File: src/rtl/alm_pkg.sv
// Shared definitions for the ALM operand log encoder.
// Holds the log-width helper, the default operand widths, the default
// mantissa widths and per-operand encoded-result structs at default width.
package alm_pkg;

  // Width of a leading-one index for an operand of v bits.
  function automatic int alm_log2(input int v);
    return $clog2(v);
  endfunction

  localparam int ALM_DEF_A_BW = 32;
  localparam int ALM_DEF_B_BW = 32;

  localparam int ALM_DEF_A_LOG_W  = alm_log2(ALM_DEF_A_BW);
  localparam int ALM_DEF_B_LOG_W  = alm_log2(ALM_DEF_B_BW);
  localparam int ALM_DEF_A_MANT_W = ALM_DEF_A_BW - 1;
  localparam int ALM_DEF_B_MANT_W = ALM_DEF_B_BW - 1;

  // Encoded operand: characteristic, MSB-aligned mantissa, zero flag.
  typedef struct packed {
    logic [ALM_DEF_A_LOG_W-1:0]  k;
    logic [ALM_DEF_A_MANT_W-1:0] log_format;
    logic                        zero;
  } alm_log_a_t;

  typedef struct packed {
    logic [ALM_DEF_B_LOG_W-1:0]  k;
    logic [ALM_DEF_B_MANT_W-1:0] log_format;
    logic                        zero;
  } alm_log_b_t;

endpackage

File: src/rtl/alm_log_encode_lane.sv
// Combinational log encoder for one operand, split in two independent halves
// so the top can place a pipeline register between them.
//   op_i      : operand entering stage 1
//   k_o       : leading-one index of op_i (0 when op_i is 0)
//   zero_o    : op_i == 0
//   sh_op_i   : raw operand held in stage 1
//   sh_k_i    : leading-one index held in stage 1
//   sh_zero_i : zero flag held in stage 1
//   fmt_o     : MSB-aligned mantissa, truncated to the top M bits
module alm_log_encode_lane
  import alm_pkg::*;
#(
  parameter int BW = 32,
  parameter int M  = BW - 1
) (
  input  logic [BW-1:0]         op_i,
  output logic [$clog2(BW)-1:0] k_o,
  output logic                  zero_o,
  input  logic [BW-1:0]         sh_op_i,
  input  logic [$clog2(BW)-1:0] sh_k_i,
  input  logic                  sh_zero_i,
  output logic [BW-2:0]         fmt_o
);

  localparam int KW = alm_log2(BW);
  localparam logic [KW-1:0] MAX_K = KW'(BW - 1);

  logic [KW-1:0] shamt;
  logic [BW-2:0] shifted;
  logic          shift_unused_msb;
  logic [BW-2:0] keep_mask;

  // Priority encoder: the last set bit scanned upward wins.
  always_comb begin
    k_o = '0;
    for (int i = 0; i < BW; i++) begin
      if (op_i[i]) k_o = KW'(i);
    end
  end

  assign zero_o = ~|op_i;

  // Shifting by BW-1-K moves the leading one into the MSB, which is dropped:
  // it is implied by the characteristic.
  assign shamt = MAX_K - sh_k_i;
  assign {shift_unused_msb, shifted} = sh_op_i << shamt;

  // Keep only the top M mantissa bits; all ones when M = BW-1.
  always_comb begin
    keep_mask = '0;
    for (int i = 0; i < BW - 1; i++) begin
      keep_mask[i] = (i >= BW - 1 - M);
    end
  end

  assign fmt_o = sh_zero_i ? '0 : (shifted & keep_mask);

endmodule

File: src/rtl/alm_operand_log_encoder.sv
// Two-stage valid/ready pipeline converting operands A and B into ALM log
// format (leading-one position + MSB-aligned mantissa + zero flag).
//   clk, rst            : clock, synchronous active-high reset
//   in_valid/in_ready   : operand pair handshake, a/b operands
//   out_valid/out_ready : encoded pair handshake
//   log_*/log_format_*/zero_* : encoded operands, travelling in lockstep
//
// Handshake: a transfer happens on a rising edge where valid && ready.
// A stage advances when it is empty or its successor advances
// (adv2 = !out_valid || out_ready, adv1 = !s1_valid || adv2), and
// in_ready = adv1, combinational from out_ready with no skid buffer.
// Outputs hold while out_valid && !out_ready. Empty stages keep their data.
module alm_operand_log_encoder
  import alm_pkg::*;
#(
  parameter int A_BW = ALM_DEF_A_BW,
  parameter int B_BW = ALM_DEF_B_BW,
  parameter int M_A  = A_BW - 1,
  parameter int M_B  = B_BW - 1
) (
  input  logic                    clk,
  input  logic                    rst,
  input  logic                    in_valid,
  output logic                    in_ready,
  input  logic [A_BW-1:0]         a,
  input  logic [B_BW-1:0]         b,
  output logic                    out_valid,
  input  logic                    out_ready,
  output logic [$clog2(A_BW)-1:0] log_a,
  output logic [A_BW-2:0]         log_format_a,
  output logic                    zero_a,
  output logic [$clog2(B_BW)-1:0] log_b,
  output logic [B_BW-2:0]         log_format_b,
  output logic                    zero_b
);

  localparam int KA = alm_log2(A_BW);
  localparam int KB = alm_log2(B_BW);

  typedef struct packed {
    logic [KA-1:0]   k;
    logic [A_BW-2:0] log_format;
    logic            zero;
  } enc_a_t;

  typedef struct packed {
    logic [KB-1:0]   k;
    logic [B_BW-2:0] log_format;
    logic            zero;
  } enc_b_t;

  // Stage 1: raw operand plus leading-one result.
  logic            s1_valid_q;
  logic [A_BW-1:0] s1_a_q;
  logic [KA-1:0]   s1_ka_q, s1_ka_d;
  logic            s1_za_q, s1_za_d;
  logic [B_BW-1:0] s1_b_q;
  logic [KB-1:0]   s1_kb_q, s1_kb_d;
  logic            s1_zb_q, s1_zb_d;

  // Stage 2: registered outputs.
  logic            out_valid_q;
  enc_a_t          out_a_q, out_a_d;
  enc_b_t          out_b_q, out_b_d;

  logic            adv1, adv2;

  assign adv2     = !out_valid_q || out_ready;
  assign adv1     = !s1_valid_q || adv2;
  assign in_ready = adv1;

  alm_log_encode_lane #(.BW(A_BW), .M(M_A)) u_lane_a (
    .op_i      (a),
    .k_o       (s1_ka_d),
    .zero_o    (s1_za_d),
    .sh_op_i   (s1_a_q),
    .sh_k_i    (s1_ka_q),
    .sh_zero_i (s1_za_q),
    .fmt_o     (out_a_d.log_format)
  );

  alm_log_encode_lane #(.BW(B_BW), .M(M_B)) u_lane_b (
    .op_i      (b),
    .k_o       (s1_kb_d),
    .zero_o    (s1_zb_d),
    .sh_op_i   (s1_b_q),
    .sh_k_i    (s1_kb_q),
    .sh_zero_i (s1_zb_q),
    .fmt_o     (out_b_d.log_format)
  );

  assign out_a_d.k    = s1_ka_q;
  assign out_a_d.zero = s1_za_q;
  assign out_b_d.k    = s1_kb_q;
  assign out_b_d.zero = s1_zb_q;

  always_ff @(posedge clk) begin
    if (rst) begin
      s1_valid_q  <= 1'b0;
      s1_a_q      <= '0;
      s1_ka_q     <= '0;
      s1_za_q     <= 1'b0;
      s1_b_q      <= '0;
      s1_kb_q     <= '0;
      s1_zb_q     <= 1'b0;
      out_valid_q <= 1'b0;
      out_a_q     <= '0;
      out_b_q     <= '0;
    end else begin
      if (adv1) begin
        s1_valid_q <= in_valid;
        if (in_valid) begin
          s1_a_q  <= a;
          s1_ka_q <= s1_ka_d;
          s1_za_q <= s1_za_d;
          s1_b_q  <= b;
          s1_kb_q <= s1_kb_d;
          s1_zb_q <= s1_zb_d;
        end
      end
      if (adv2) begin
        out_valid_q <= s1_valid_q;
        if (s1_valid_q) begin
          out_a_q <= out_a_d;
          out_b_q <= out_b_d;
        end
      end
    end
  end

  assign out_valid    = out_valid_q;
  assign log_a        = out_a_q.k;
  assign log_format_a = out_a_q.log_format;
  assign zero_a       = out_a_q.zero;
  assign log_b        = out_b_q.k;
  assign log_format_b = out_b_q.log_format;
  assign zero_b       = out_b_q.zero;

endmodule

File: config.mk
export PLATFORM = ihp-sg13g2
export DESIGN_NAME = alm_operand_log_encoder
export DESIGN_NICKNAME = d
export VERILOG_FILES = /design/src/rtl/alm_pkg.sv /design/src/rtl/alm_log_encode_lane.sv /design/src/rtl/alm_operand_log_encoder.sv
export SDC_FILE = /design/constraint.sdc
export NUM_CORES = 1
export LEC_CHECK = 0
export BUFFER_PORTS_ARGS = -buffer_cell sg13g2_buf_2
export CORE_ASPECT_RATIO = 2
export CORE_UTILIZATION = 25
export CTS_CLUSTER_DIAMETER = 200
export CTS_CLUSTER_SIZE = 4
export DETAILED_ROUTE_END_ITERATION = 16
export PLACE_DENSITY = 0.52
export RECOVER_POWER = 25
export SLEW_MARGIN = 20
export SYNTH_ARGS = -nofsm -noshare
export SYNTH_HDL_FRONTEND = slang
export SYNTH_SLANG_ARGS = --single-unit
File: constraint.sdc
create_clock -name clk -period 1.25 [get_ports clk]
set_input_delay 0.125 -clock clk [delete_from_list [all_inputs] [get_ports clk]]
set_output_delay 0.125 -clock clk [all_outputs]
set_load 0.1 [all_outputs]
==> results of run 1 <==
==> worst min-delay path: stages <==
cell	delay (ns)
buf_2	0.07
nand2_1	0.03
a21oi_1	0.05
==> metal layers <==
metal	GRT usage (%)	wire length (um)
Metal5	0	9
Metal4	1.18	5490
Metal3	8.65	18300
Metal2	21.1	30800
==> power breakdown <==
| group | internal [W] | switching (W) | total, W |
|---|---|---|---|
| Clock | 0.00569 | 0.00206 | 0.00776 |
| Combinational | 0.00113 | 0.00126 | 0.00239 |
| Sequential | 0.00675 | 0.000153 | 0.00690 |
==> logic make-up after synthesis <==
| logic type | count (synthesis) |
|---|---|
| compound gates | 257 |
| buf+inv | 138 |
| flops | 150 |
| mux | 131 |
| other cells | 1 |
| simple gates | 444 |
==> stage by stage <==
step,cells,setup TNS [ns],cell area (sq um)
finish,1696,-0.445,25600
global route,1696,-2.82,25600
CTS,1673,-0.159,25200
detailed placement,1577,-9.12,22300
global placement,1576,-1.57,22300
floorplan,1270,0,19800
==> state kept, by name, indices dropped and copies added (netlist names), 5 cells and up <==
name / cells
s1_a_q: 31
log_format_a: 31
log_a: 5
log_b: 5
s1_b_q: 31
log_format_b: 31
s1_ka_q: 5
s1_kb_q: 5
==> path summary, 6_finish.rpt <==
path,startpoint,depth (start not counted),slack (ns),endpoint
hold reg to reg,log_format_a[12],2,0.28,log_format_a[12]
hold / removal,b[18],3,0.03,s1_b_q[18]
setup / recovery,s1_kb_q[0],9,-0.07,log_format_b[21]
setup reg to reg,s1_kb_q[0],9,-0.07,log_format_b[21]
==> cell usage in the layout (no fill, tap or decap), drive strengths merged, types with 8 or more instances in the layout <==
cell and instances:
a21oi 133, a221oi 27, a22oi 52, and2 22, buf 490, dfrbpq 150, dlygate4sd3 30, inv 44
mux2 67, mux4 64, nand2 194, nand2b 13, nand3 18, nor2 108, nor2b 8, nor3 32
nor4 23, o21ai 41, or2 9, tiehi 150
==> timing repair <==
item | 4_1_cts | 5_1_grt
pin swaps | 8 | 45
endpoints found under the setup margin | 64 | 61
endpoints found under the hold margin | 29 | 1
hold buffers | 29 | 1
gates resized for setup | 37 | 60
setup buffers | 8 | 24
==> final cells by class <==
type	instances	share of cell area, %
sequential	150	28.7
tie	150	4.24
inverter	34	0.729
clock inverter	10	0.212
multi-input combinational	832	39.0
timing repair buffer	471	18.5
clock buffer	49	8.67
==> results by stage, run 1 <==
Run status:
- The run finished, with violations left.
- The final reports fail on fanout limit, setup timing.

Final layout:
- The count of antenna diodes in the layout is 0.
- Across the whole layout, storage elements account for 7360 sq um.
- The layout net count is 1756.
- The fill cell instance count of the final layout is around 4900.
- For this run, the share of the core covered by cells in the final layout is 34.8%.
- In the final layout, the multi-input gates occupy 9990 sq um.
- In the final layout, the share of cells above drive strength 1 is 18.5%.
- The synthesis-to-finish area growth is 37.4%.

Timing:
- The slew at the pin closest to its max-slew limit is between 0.4 and 0.5 ns.
- Setup violations remaining at the end of the flow were counted as 18.
- The tightest hold path in the finished design has a slack of 0.0335 ns.
- Setup repair after global routing could not meet its margin everywhere.
- The final critical path takes up 106% of the cycle.
- The hold violation total from the final report was 0.
- The max-fanout violation count is 1.
- The worst clock skew is 0.0279 ns.
- Timing would allow up to around 760 MHz.
- The final critical-path required period is ~1.3 ns.
- The final count of pins violating max slew came to 0.
- In the post-route analysis, the smallest setup slack over all paths is -0.0727 ns.
- Measured against its own limit, the worst slew margin works out to 81.3%.

Die:
- The width of the chip is 228 um.
- The row count is roughly 100.
- The flow inserted 0 tap cells.
- For this configuration, the core starts out at a cell density of 25.3%.
- The total die area is ~96000 sq um.
- In this run the count of I/O pins placed on the die edge is 144.
- The floorplan step set the die height to 421 um.
- The placeable core area is 73700 sq um.

Worst setup path:
- Data arrives at the worst endpoint at 1.50 ns.
- The sort of element at the end of the critical path is a register.
- The critical path goes through buf_8, buf_1, buf_8, mux2_1, and2_2, mux4_1, a22oi_1, nand2b_2, a21oi_1.
- The critical path is of the reg -> reg type.
- Along the worst path, the maximum fanout reaches 8.
- In this design, the stage delay of the slowest critical-path cell is about 0.2 ns.
- The cell with the largest stage delay on the worst path is dfrbpq_2.
- Grouping stages by cell kind, the critical path spends the most delay in multiplexers.
- In this design, the critical path's most frequently occurring cell is buf_8.
- Together, buffers and inverters on the worst path number 3.
- The required time at the worst-slack endpoint is 1.43 ns.
- The launching element type of the critical path is a register.

Min path:
- The class of the most critical hold timing path is in -> reg.

Detailed routing:
- The overall via count from detail_route is 10700.
- Dividing the detail-routed wire length by the instance count gives 32.2 um.
- The number of nets still failing antenna checks after routing is 0.
- Wires add up to 54500 um.
- The via density per instance is ~6.3.
- The first-pass iteration count of the detailed router is 5.
- In this run, the number of DRC markers left after iteration 0 of detailed routing was 1095.
- In the routed design, unresolved DRC markers number 0.

GRT:
- Global routing used under 10% of the available tracks.
- The number of global-route vias before repair was 10200.
- Entering global routing, the biggest net connects 17 pins.
- The overall overflow remaining after global route is 0.
- The number of antenna violations at the first check in global routing was 0.
- The first-pass GRT wire length is 78900 um.

Synthesis:
- The number of register bits inferred by synthesis is 150.
- Sequential elements use 39.4% of the synthesized area.
- The count of unique library cells instantiated by Yosys is 33.
- After Yosys synthesis, and, or, nand and nor cells account for 19.3% of the synthesized area.
- Sorting the synthesized cells by area gives the leading types as dfrbpq_1, mux4_1, nand2_1.
- The most used flip-flop cell after synthesis is dfrbpq_1.
- The average instance area after synthesis is 16.7 sq um.
- Of all cell types, the one taking the most synthesized area is dfrbpq_1.
- Of the post-synthesis cell area, the part taken by muxes is 19.6%.
- The synthesized netlist devotes 13.9% of its cell area to compound gates.
- By instance count, the leading cell after synthesis is nand2_1.
- The count of synthesis-stage warnings from yosys is 1.
- The top-area cell type share of the netlist area is about two fifths.
- In the synthesized netlist, the number of instances is 1121.
- After synthesis, the most frequently instantiated cells are nand2_1, dfrbpq_1, a21oi_1.
- The xor and xnor fraction of the mapped netlist area is 0%.
- The synthesized netlist occupies a cell area of 18700 sq um.
- By area, the combinational part of the netlist is dominated by multiplexers.

Clocking:
- The TritonCTS clock tree is built.
- The clock-pin slew reported for the worst setup and hold paths after clock tree synthesis is 0.02 ns.
- Counting every sink on the clock net gives 150.
- For the worst-skew pair, the clock arrives at the later sink with an insertion delay of 0.31 ns.
- The H-tree was split into 5 levels.
- The number of buffers added by the clock tree synthesis step is 49.
- In this run the deepest clock path goes through 3 buffers.
- In this run the clock root is driven by a buf_16.

Place:
- Before CTS, the worst setup slack after placement is -0.242 ns.
- Routability-driven placement finished with a final weighted congestion of between 0.5 and 0.6.
- The number of input and output port buffers inserted is 143.
- The detailed placer's ending HPWL is 45800 um.

Power and ir drop:
- Power spread over the standard cell area amounts to 665 nW/um^2.
- IR analysis of the VDD net gives a maximum drop of 11.0 mV.
- The completed layout was analyzed and its total power is around 0.017 W.
- Summed over all cells, the static leakage comes to between 3000 and 4000 nW.

Run:
- The number of maximum-capacitance violations is 0.
(Power assumes the default switching activity.)
==> run 2: changes to the inputs <==
Settings changed: BUFFER_PORTS_ARGS -buffer_cell sg13g2_buf_2 to not set, DONT_BUFFER_PORTS set to 1, PLACE_DENSITY 0.52 to 0.5, SETUP_SLACK_MARGIN set to 0.02.
==> run 2 against run 1 <==
Against the previous run:
- the flow still finishes with violations (fanout limit, setup timing)
- sequential cell count is the same
- sequential power is essentially flat
- sequential share of layout area shrank 0.090 points
- clock power grew 0.6%
- global-route usage grew 0.12 points
- power grew 0.40%
- critical path type unchanged
==> results by stage, run 2 (synthesis results as in run 1) <==
Clocking:
- The number of buffers added by the clock tree synthesis step came to 49 (unchanged).
- The sink count of the clock tree is 150 (unchanged).
- The maximum clock insertion buffer count is 3 (unchanged).
- The H-tree depth reported by CTS is 5 (unchanged).
- The cell at the root of the clock tree is buf_16.
- The clock-pin slew reported for the worst setup and hold paths after clock tree synthesis is 0.02 ns (about the same).
- The clock latency reported for the late side of the worst-skew pair is 0.30 ns (about the same).
- The TritonCTS clock tree is built.

Die:
- The row count is 101 (unchanged).
- The number of top-level pins is 144 (unchanged).
- The die height is 421 um (unchanged).
- The total die area is 96200 sq um (unchanged).
- The placeable core area is 73700 sq um (unchanged).
- The tapcell count was 0 (unchanged).
- The starting utilization of the core area is 25.3% (unchanged).
- The width of the chip is 228 um (unchanged).

Place:
- The number of placed cells counting well taps is 1489 (-5.6%).
- The detailed placer's ending HPWL is 43900 um (-4.1%).
- The worst slack at placement is -0.139 ns (+0.104 ns).
- The number of input and output port buffers inserted came to 0 (-100%).
- The final weighted congestion of routability-driven global placement came to 0.511 (-0.93%).

Timing:
- The final critical-path required period is 1.33 ns (+0.00409 ns).
- The ratio of final minimum period to clock period is 106% (+0.33 points).
- The final count of pins violating max slew was 0 (unchanged).
- The normalized max-slew margin is 79.7% (-1.6 points).
- The number of failing setup endpoints in the final timing report is 11 (-7).
- Setup repair after global routing could not meet its margin everywhere.
- The setup slack of the critical path after layout is -0.0767 ns (-0.00409 ns).
- The hold violation total from the final report is 0 (unchanged).
- The worst clock skew came to 0.00895 ns (-0.0189 ns).
- The max-fanout violation count came to 4 (+3).
- The slew at the pin closest to its max-slew limit is 0.509 ns (+0.0399 ns).
- The highest achievable clock rate came to 754 MHz (-0.31%).

Run status:
- The flow ran to the end, but the final reports show violations.
- The final reports fail on fanout limit, setup timing.

Detailed routing:
- The overall via count from detail_route is 10500 (-2.1%).
- The via density per instance is 6.34 (+0.58%).
- The first-pass iteration count of the detailed router was 5 (unchanged).
- The number of nets still failing antenna checks after routing was 0 (unchanged).
- The DRC violations left was 0 (unchanged).
- The number of DRC markers in iteration 0 is 729 (-33%).
- The final wirelength is 56700 um (+4.0%).
- The routed length per placed instance is 34.4 um (+6.9%).

Final layout:
- The area growth from synthesis to layout is 37.8%.
- The fraction of layout cells with a size suffix above 1 is 13.4% (-5.1 points).
- The fill cell instance count of the final layout is 4768 (-2.2%).
- The library cells used most frequently in the layout, excluding fill and tap cells, are buf_1, nand2_1, tiehi, dfrbpq_1, a21oi_1.
- The layout net count is 1709 (-2.7%).
- Leaving out fill and tap cells, the most frequent cell in the layout is buf_1.
- The count of antenna diodes in the layout is 0 (unchanged).
- The final cell count without fillers is 1650 (-2.7%).
- The multi-input gate area in the final layout is 10000 sq um (+0.24%).
- The sequential cell area is 7360 sq um (about the same).

Min path:
- The tightest min-delay check is of the in -> reg type.
- The worst hold path depth is 3 (unchanged).

GRT:
- The first-pass GRT wire length is 80000 um (+1.4%).
- The combined global-route utilization of all metal layers is 7.54% (+0.12 points).
- The number of global-route vias before repair is 10100 (-1.0%).
- The Metal2 track utilization from global routing is 21.9% (+0.73 points).
- The pin count of the biggest net entering global routing is 151 (+134).
- The global-route track usage on Metal3 came to 8.78% (+0.13 points).
- The Metal4 track utilization from global routing is 0.820% (-0.35 points).
- Metal2 is the most crowded layer.
- The overall overflow remaining after global route is 0 (unchanged).
- The number of antenna violations at the first check in global routing is 0 (unchanged).

Worst setup path:
- The worst setup path is launched from a register.
- The category of the most critical setup path is reg -> reg.
- STA classifies the critical path endpoint as a register.
- The number of cell instances on the worst register-to-register path is 8 (-1).
- The required time at the worst-slack endpoint is 1.41 ns (-0.02 ns).
- The maximum fanout along the worst path is 5 (-3).
- The arrival time reported for the critical path endpoint is 1.49 ns (about the same).

Power and ir drop:
- The worst-case vdd ir drop is 16.5 mV (+49%).
- The ratio of total power to cell area is 665 nW/um^2 (about the same).
- The power after layout is 0.0171 W (+0.40%).
- The static leakage was 3160 nW (+0.57%).

Run:
- The number of maximum-capacitance violations is 0 (unchanged).
[run 2: changes by cell type in the layout (fill, tap and decap cells not counted), sizes merged]
| cell | previous run | this run |
|---|---|---|
| buf | 490 | 407 |
| dlygate4sd3 | 30 | 67 |
[run 2: routing by layer]
| metal | routed length (um) | up-vias |
|---|---|---|
| Metal1 | - | 5132 |
| Metal2 | 33100 | 4880 |
| Metal3 | 19100 | 440 |
| Metal4 | 4560 | 2 |
| Metal5 | 3 | - |
[run 2: area by class of cell]
class | count | share of cell area [%]
clock buffers | 50 | 8.67
clock inverters | 10 | 0.212
inverters | 34 | 0.754
multi-input cells | 832 | 38.9
flip-flops and latches | 150 | 28.6
tie cells | 150 | 4.23
repair buffers | 424 | 18.6
[run 2: report_power, final]
part           total, W  switching (W)  internal (W)
registers       0.00690       0.000151       0.00675
clock network   0.00781        0.00210       0.00570
logic           0.00241        0.00123       0.00118
total            0.0171        0.00348        0.0136
[run 2: path summary, 6_finish.rpt]
check | from | endpoint | slack (ns)
setup / recovery | s1_ka_q[0] | log_format_a[24] | -0.08
hold / removal | rst | log_format_a[23] | 0.02
setup reg to reg | s1_ka_q[0] | log_format_a[24] | -0.08
hold reg to reg | log_format_a[13] | log_format_a[13] | 0.28
[run 2: stage by stage]
step                hold slack [ns]  area [sq um]  setup TNS [ns]  util (%)
floorplan                     0.228         19800               0         -
global placement              0.231         21400           -1.18      29.1
detailed placement            0.238         21400           -2.17      29.1
CTS                         -0.0696         25100          -0.217      34.0
global route                0.00753         25700           -3.86      34.9
finish                       0.0214         25700          -0.364      34.9
[run 2: timing repair]
action,in CTS,in global routing
setup buffers,14,25
gates resized for setup,44,70
endpoints found under the hold margin,121,25
endpoints found under the setup margin,51,90
pin swaps,30,43
hold buffers,64,5
[run 2: critical path, cell delays in order, from the launching register on]
cell and delay [ns]:
dfrbpq_2 0.22, buf_8 0.10, mux4_1 0.27, mux2_2 0.19
a22oi_1 0.11, buf_2 0.13, nor3_2 0.04, a221oi_1 0.09
nor2_1 0.05
==> run 3: changes to the inputs <==
Settings changed: CORE_UTILIZATION 25 to 29, PLACE_DENSITY 0.5 to 0.54.
==> run 3 against run 2 <==
Against the previous run:
- setup slack gained 0.033 ns
- the flow finishes with violations (hold timing, fanout limit, setup timing)
- maximum frequency grew 2.5%
- sequential share of layout area grew 0.26 points
- sequential cell count is the same
- largest cell class unchanged
- global-route usage grew 0.85 points
- utilization grew 5.2 points
- critical path depth grew 1
- die area shrank 12%
- largest power group unchanged
- worst hold slack lost 0.12 ns
==> results by stage, run 3 (synthesis results as in run 1) <==
Timing:
- The normalized max-slew margin is 81.2% (+1.5 points).
- The final count of pins violating max slew was 0 (unchanged).
- The setup slack of the critical path after layout was -0.0442 ns (+0.0326 ns).
- The highest achievable clock rate is 773 MHz (+2.5%).
- The worst hold slack across all endpoints is -0.0962 ns (-0.118 ns).
- The slew at the pin closest to its max-slew limit is 0.472 ns (-0.0376 ns).
- The worst clock skew came to 0.0108 ns (+0.00188 ns).
- The ratio of final minimum period to clock period was 104% (-2.6 points).
- The number of failing setup endpoints in the final timing report is 9 (-2).
- The hold violation total from the final report is 30 (+30).
- The final critical-path required period is 1.29 ns (-0.0326 ns).
- The max-fanout violation count is 3 (-1).
- Setup repair after global routing could not meet its margin everywhere.

Worst setup path:
- In this design, the largest share of critical-path delay is due to multiplexers.
- The launching element type of the critical path is a register.
- The critical path goes through buf_8, buf_16, mux4_1, mux2_1, a21o_1, buf_2, buf_8, a22oi_1, nor2_1.
- The required time at the worst-slack endpoint is 1.43 ns (+0.02 ns).
- The sort of element at the end of the critical path is a register.
- The most numerous cell type found on the critical path is buf_8.
- The arrival time reported for the critical path endpoint was 1.48 ns (about the same).
- The cell with the largest stage delay on the worst path is mux4_1.
- The maximum single-stage delay on the critical path came to 0.23 ns (-0.04 ns).
- The maximum fanout along the worst path is 7 (+2).
- The buffering stage count on the worst path with inverters included is 4 (+2).
- The critical path in this run is classified as reg -> reg.

Final layout:
- The sequential cell area is 7370 sq um (+0.12%).
- The fill cell instance count of the final layout is 3976 (-17%).
- Leaving out fill and tap cells, the most frequent cells in the layout are buf_1, nand2_1, tiehi, dfrbpq_1, a21oi_1.
- The fraction of layout cells with a size suffix above 1 is 13.8% (+0.39 points).
- The count of antenna diodes in the layout is 0 (unchanged).
- The multi-input gate area in the final layout was 10000 sq um (+0.31%).
- The synthesis-to-finish area growth is 36.8%.
- The most common library cell in the layout ignoring fill and taps is buf_1.
- The layout net count was 1700 (-0.53%).
- The post-layout instance area came to 25500 sq um (-0.76%).

GRT:
- The overall overflow remaining after global route came to 0 (unchanged).
- The number of antenna violations at the first check in global routing is 0 (unchanged).
- The number of global-route vias before repair is 10100 (+0.069%).
- The pin count of the biggest net entering global routing is 151 (unchanged).
- The first-pass GRT wire length was 77900 um (-2.6%).
- The combined global-route utilization of all metal layers is 8.38% (+0.85 points).

Die:
- The starting utilization of the core area was 29.3% (+4.0 points).
- The width of the chip came to 214 um (-6.1%).
- The number of top-level pins was 144 (unchanged).
- The total die area is 84400 sq um (-12%).
- The row count is 94 (-6.9%).
- The die height is 394 um (-6.6%).
- The tapcell count is 0 (unchanged).
- The placeable core area is 63600 sq um (-14%).

Power and ir drop:
- The static leakage came to 2550 nW (-19%).
- The switching power of the nets is 0.00342 W (-1.7%).
- The switching power as a share of total power was 20.1% (-0.25 points).
- The sequential group share of total power is 40.5% (+0.2 points).
- The worst-case vdd ir drop is 17.8 mV (+8.2%).
- The combinational group share of total power came to 13.9% (-0.2 points).
- The internal power summed over all cells was 0.0136 W (-0.19%).
- The clock power share is 45.6% (about the same).
- The ratio of total power to cell area is 667 nW/um^2 (+0.26%).

Detailed routing:
- The number of DRC markers in iteration 0 is 882 (+21%).
- The routed length per placed instance came to 33.0 um (-4.0%).
- The DRC violations left is 0 (unchanged).
- The overall via count from detail_route is 10400 (-0.40%).
- The via density per instance is 6.35 (+0.21%).
- The final wirelength came to 54100 um (-4.5%).
- The first-pass iteration count of the detailed router came to 5 (unchanged).
- The number of nets still failing antenna checks after routing is 0 (unchanged).

Place:
- The instance area at placement is 21300 sq um (-0.73%).
- The detailed placer's ending HPWL came to 42400 um (-3.4%).
- The final weighted congestion of routability-driven global placement was 0.530 (+3.8%).
- The number of input and output port buffers inserted was 0 (unchanged).

Clocking:
- The clock latency reported for the late side of the worst-skew pair was 0.30 ns (about the same).
- The number of buffers added by the clock tree synthesis step is 49 (unchanged).
- The sink count of the clock tree is 150 (unchanged).
- The maximum clock insertion buffer count is 3 (unchanged).
- The H-tree depth reported by CTS is 5 (unchanged).
- The clock-pin slew reported for the worst setup and hold paths after clock tree synthesis is 0.02 ns (about the same).
- The cell at the root of the clock tree is buf_16.
- TritonCTS built the clock tree.

Run status:
- The checks that failed: hold timing, fanout limit, setup timing.
- The flow ran to the end, but the final reports show violations.

Run:
- The number of maximum-capacitance violations is 0 (unchanged).

Min path:
- The path class of the tightest hold or removal check is in -> reg.
[run 3: power by group through the flow]
stage	registers, W	clock network [W]	logic, W
floorplan	0.00708	0	0.00133
finish	0.00690	0.00777	0.00237
global route	0.00692	0.00807	0.00253
global placement	0.00693	0	0.00199
CTS	0.00690	0.00784	0.00218
detailed placement	0.00693	0	0.00200
[run 3: final cells by class]
class                      count  share of cell area [%]
sequential                   150                    28.9
tie                          150                    4.26
clock inverter                10                   0.213
timing repair buffer         415                    17.9
clock buffer                  49                    8.70
inverter                      34                   0.739
multi-input combinational    832                    39.3
[run 3: final timing paths]
| path | from | to | slack, ns | depth (start not counted) |
|---|---|---|---|---|
| hold / removal | rst | log_format_b[29] | -0.1 | 1 |
| setup reg to reg | s1_ka_q[0] | log_format_a[11] | -0.04 | 9 |
| hold reg to reg | log_format_a[12] | log_format_a[12] | 0.28 | 2 |
| setup / recovery | s1_ka_q[0] | log_format_a[11] | -0.04 | 9 |
[run 3: layer usage]
metal	vias to the layer above	GRT usage, %	wire (um)
Metal1	5127	-	-
Metal2	4827	23.1	30300
Metal3	454	9.97	18400
Metal4	4	1.93	5410
Metal5	-	0	3
[run 3: stage by stage]
step	cells	utilization, %	worst slack (ns)	setup TNS (ns)	power (W)
4_1_cts	1614	39.0	-0.00414	-0.00414	0.0169
3_3_place_gp	1478	33.5	-0.113	-0.770	0.00892
2_1_floorplan	1270	-	0.0330	0	0.00841
3_5_place_dp	1478	33.5	-0.107	-1.02	0.00894
5_1_grt	1640	40.1	-0.104	-1.61	0.0175
6_report	1640	40.1	-0.0442	-0.171	0.0170
[run 3: what timing repair did]
item,4_1_cts,5_1_grt
pin swaps,13,67
endpoints found under the hold margin,118,61
endpoints found under the setup margin,39,69
hold buffers,63,2
setup buffers,15,36
gates resized for setup,32,94
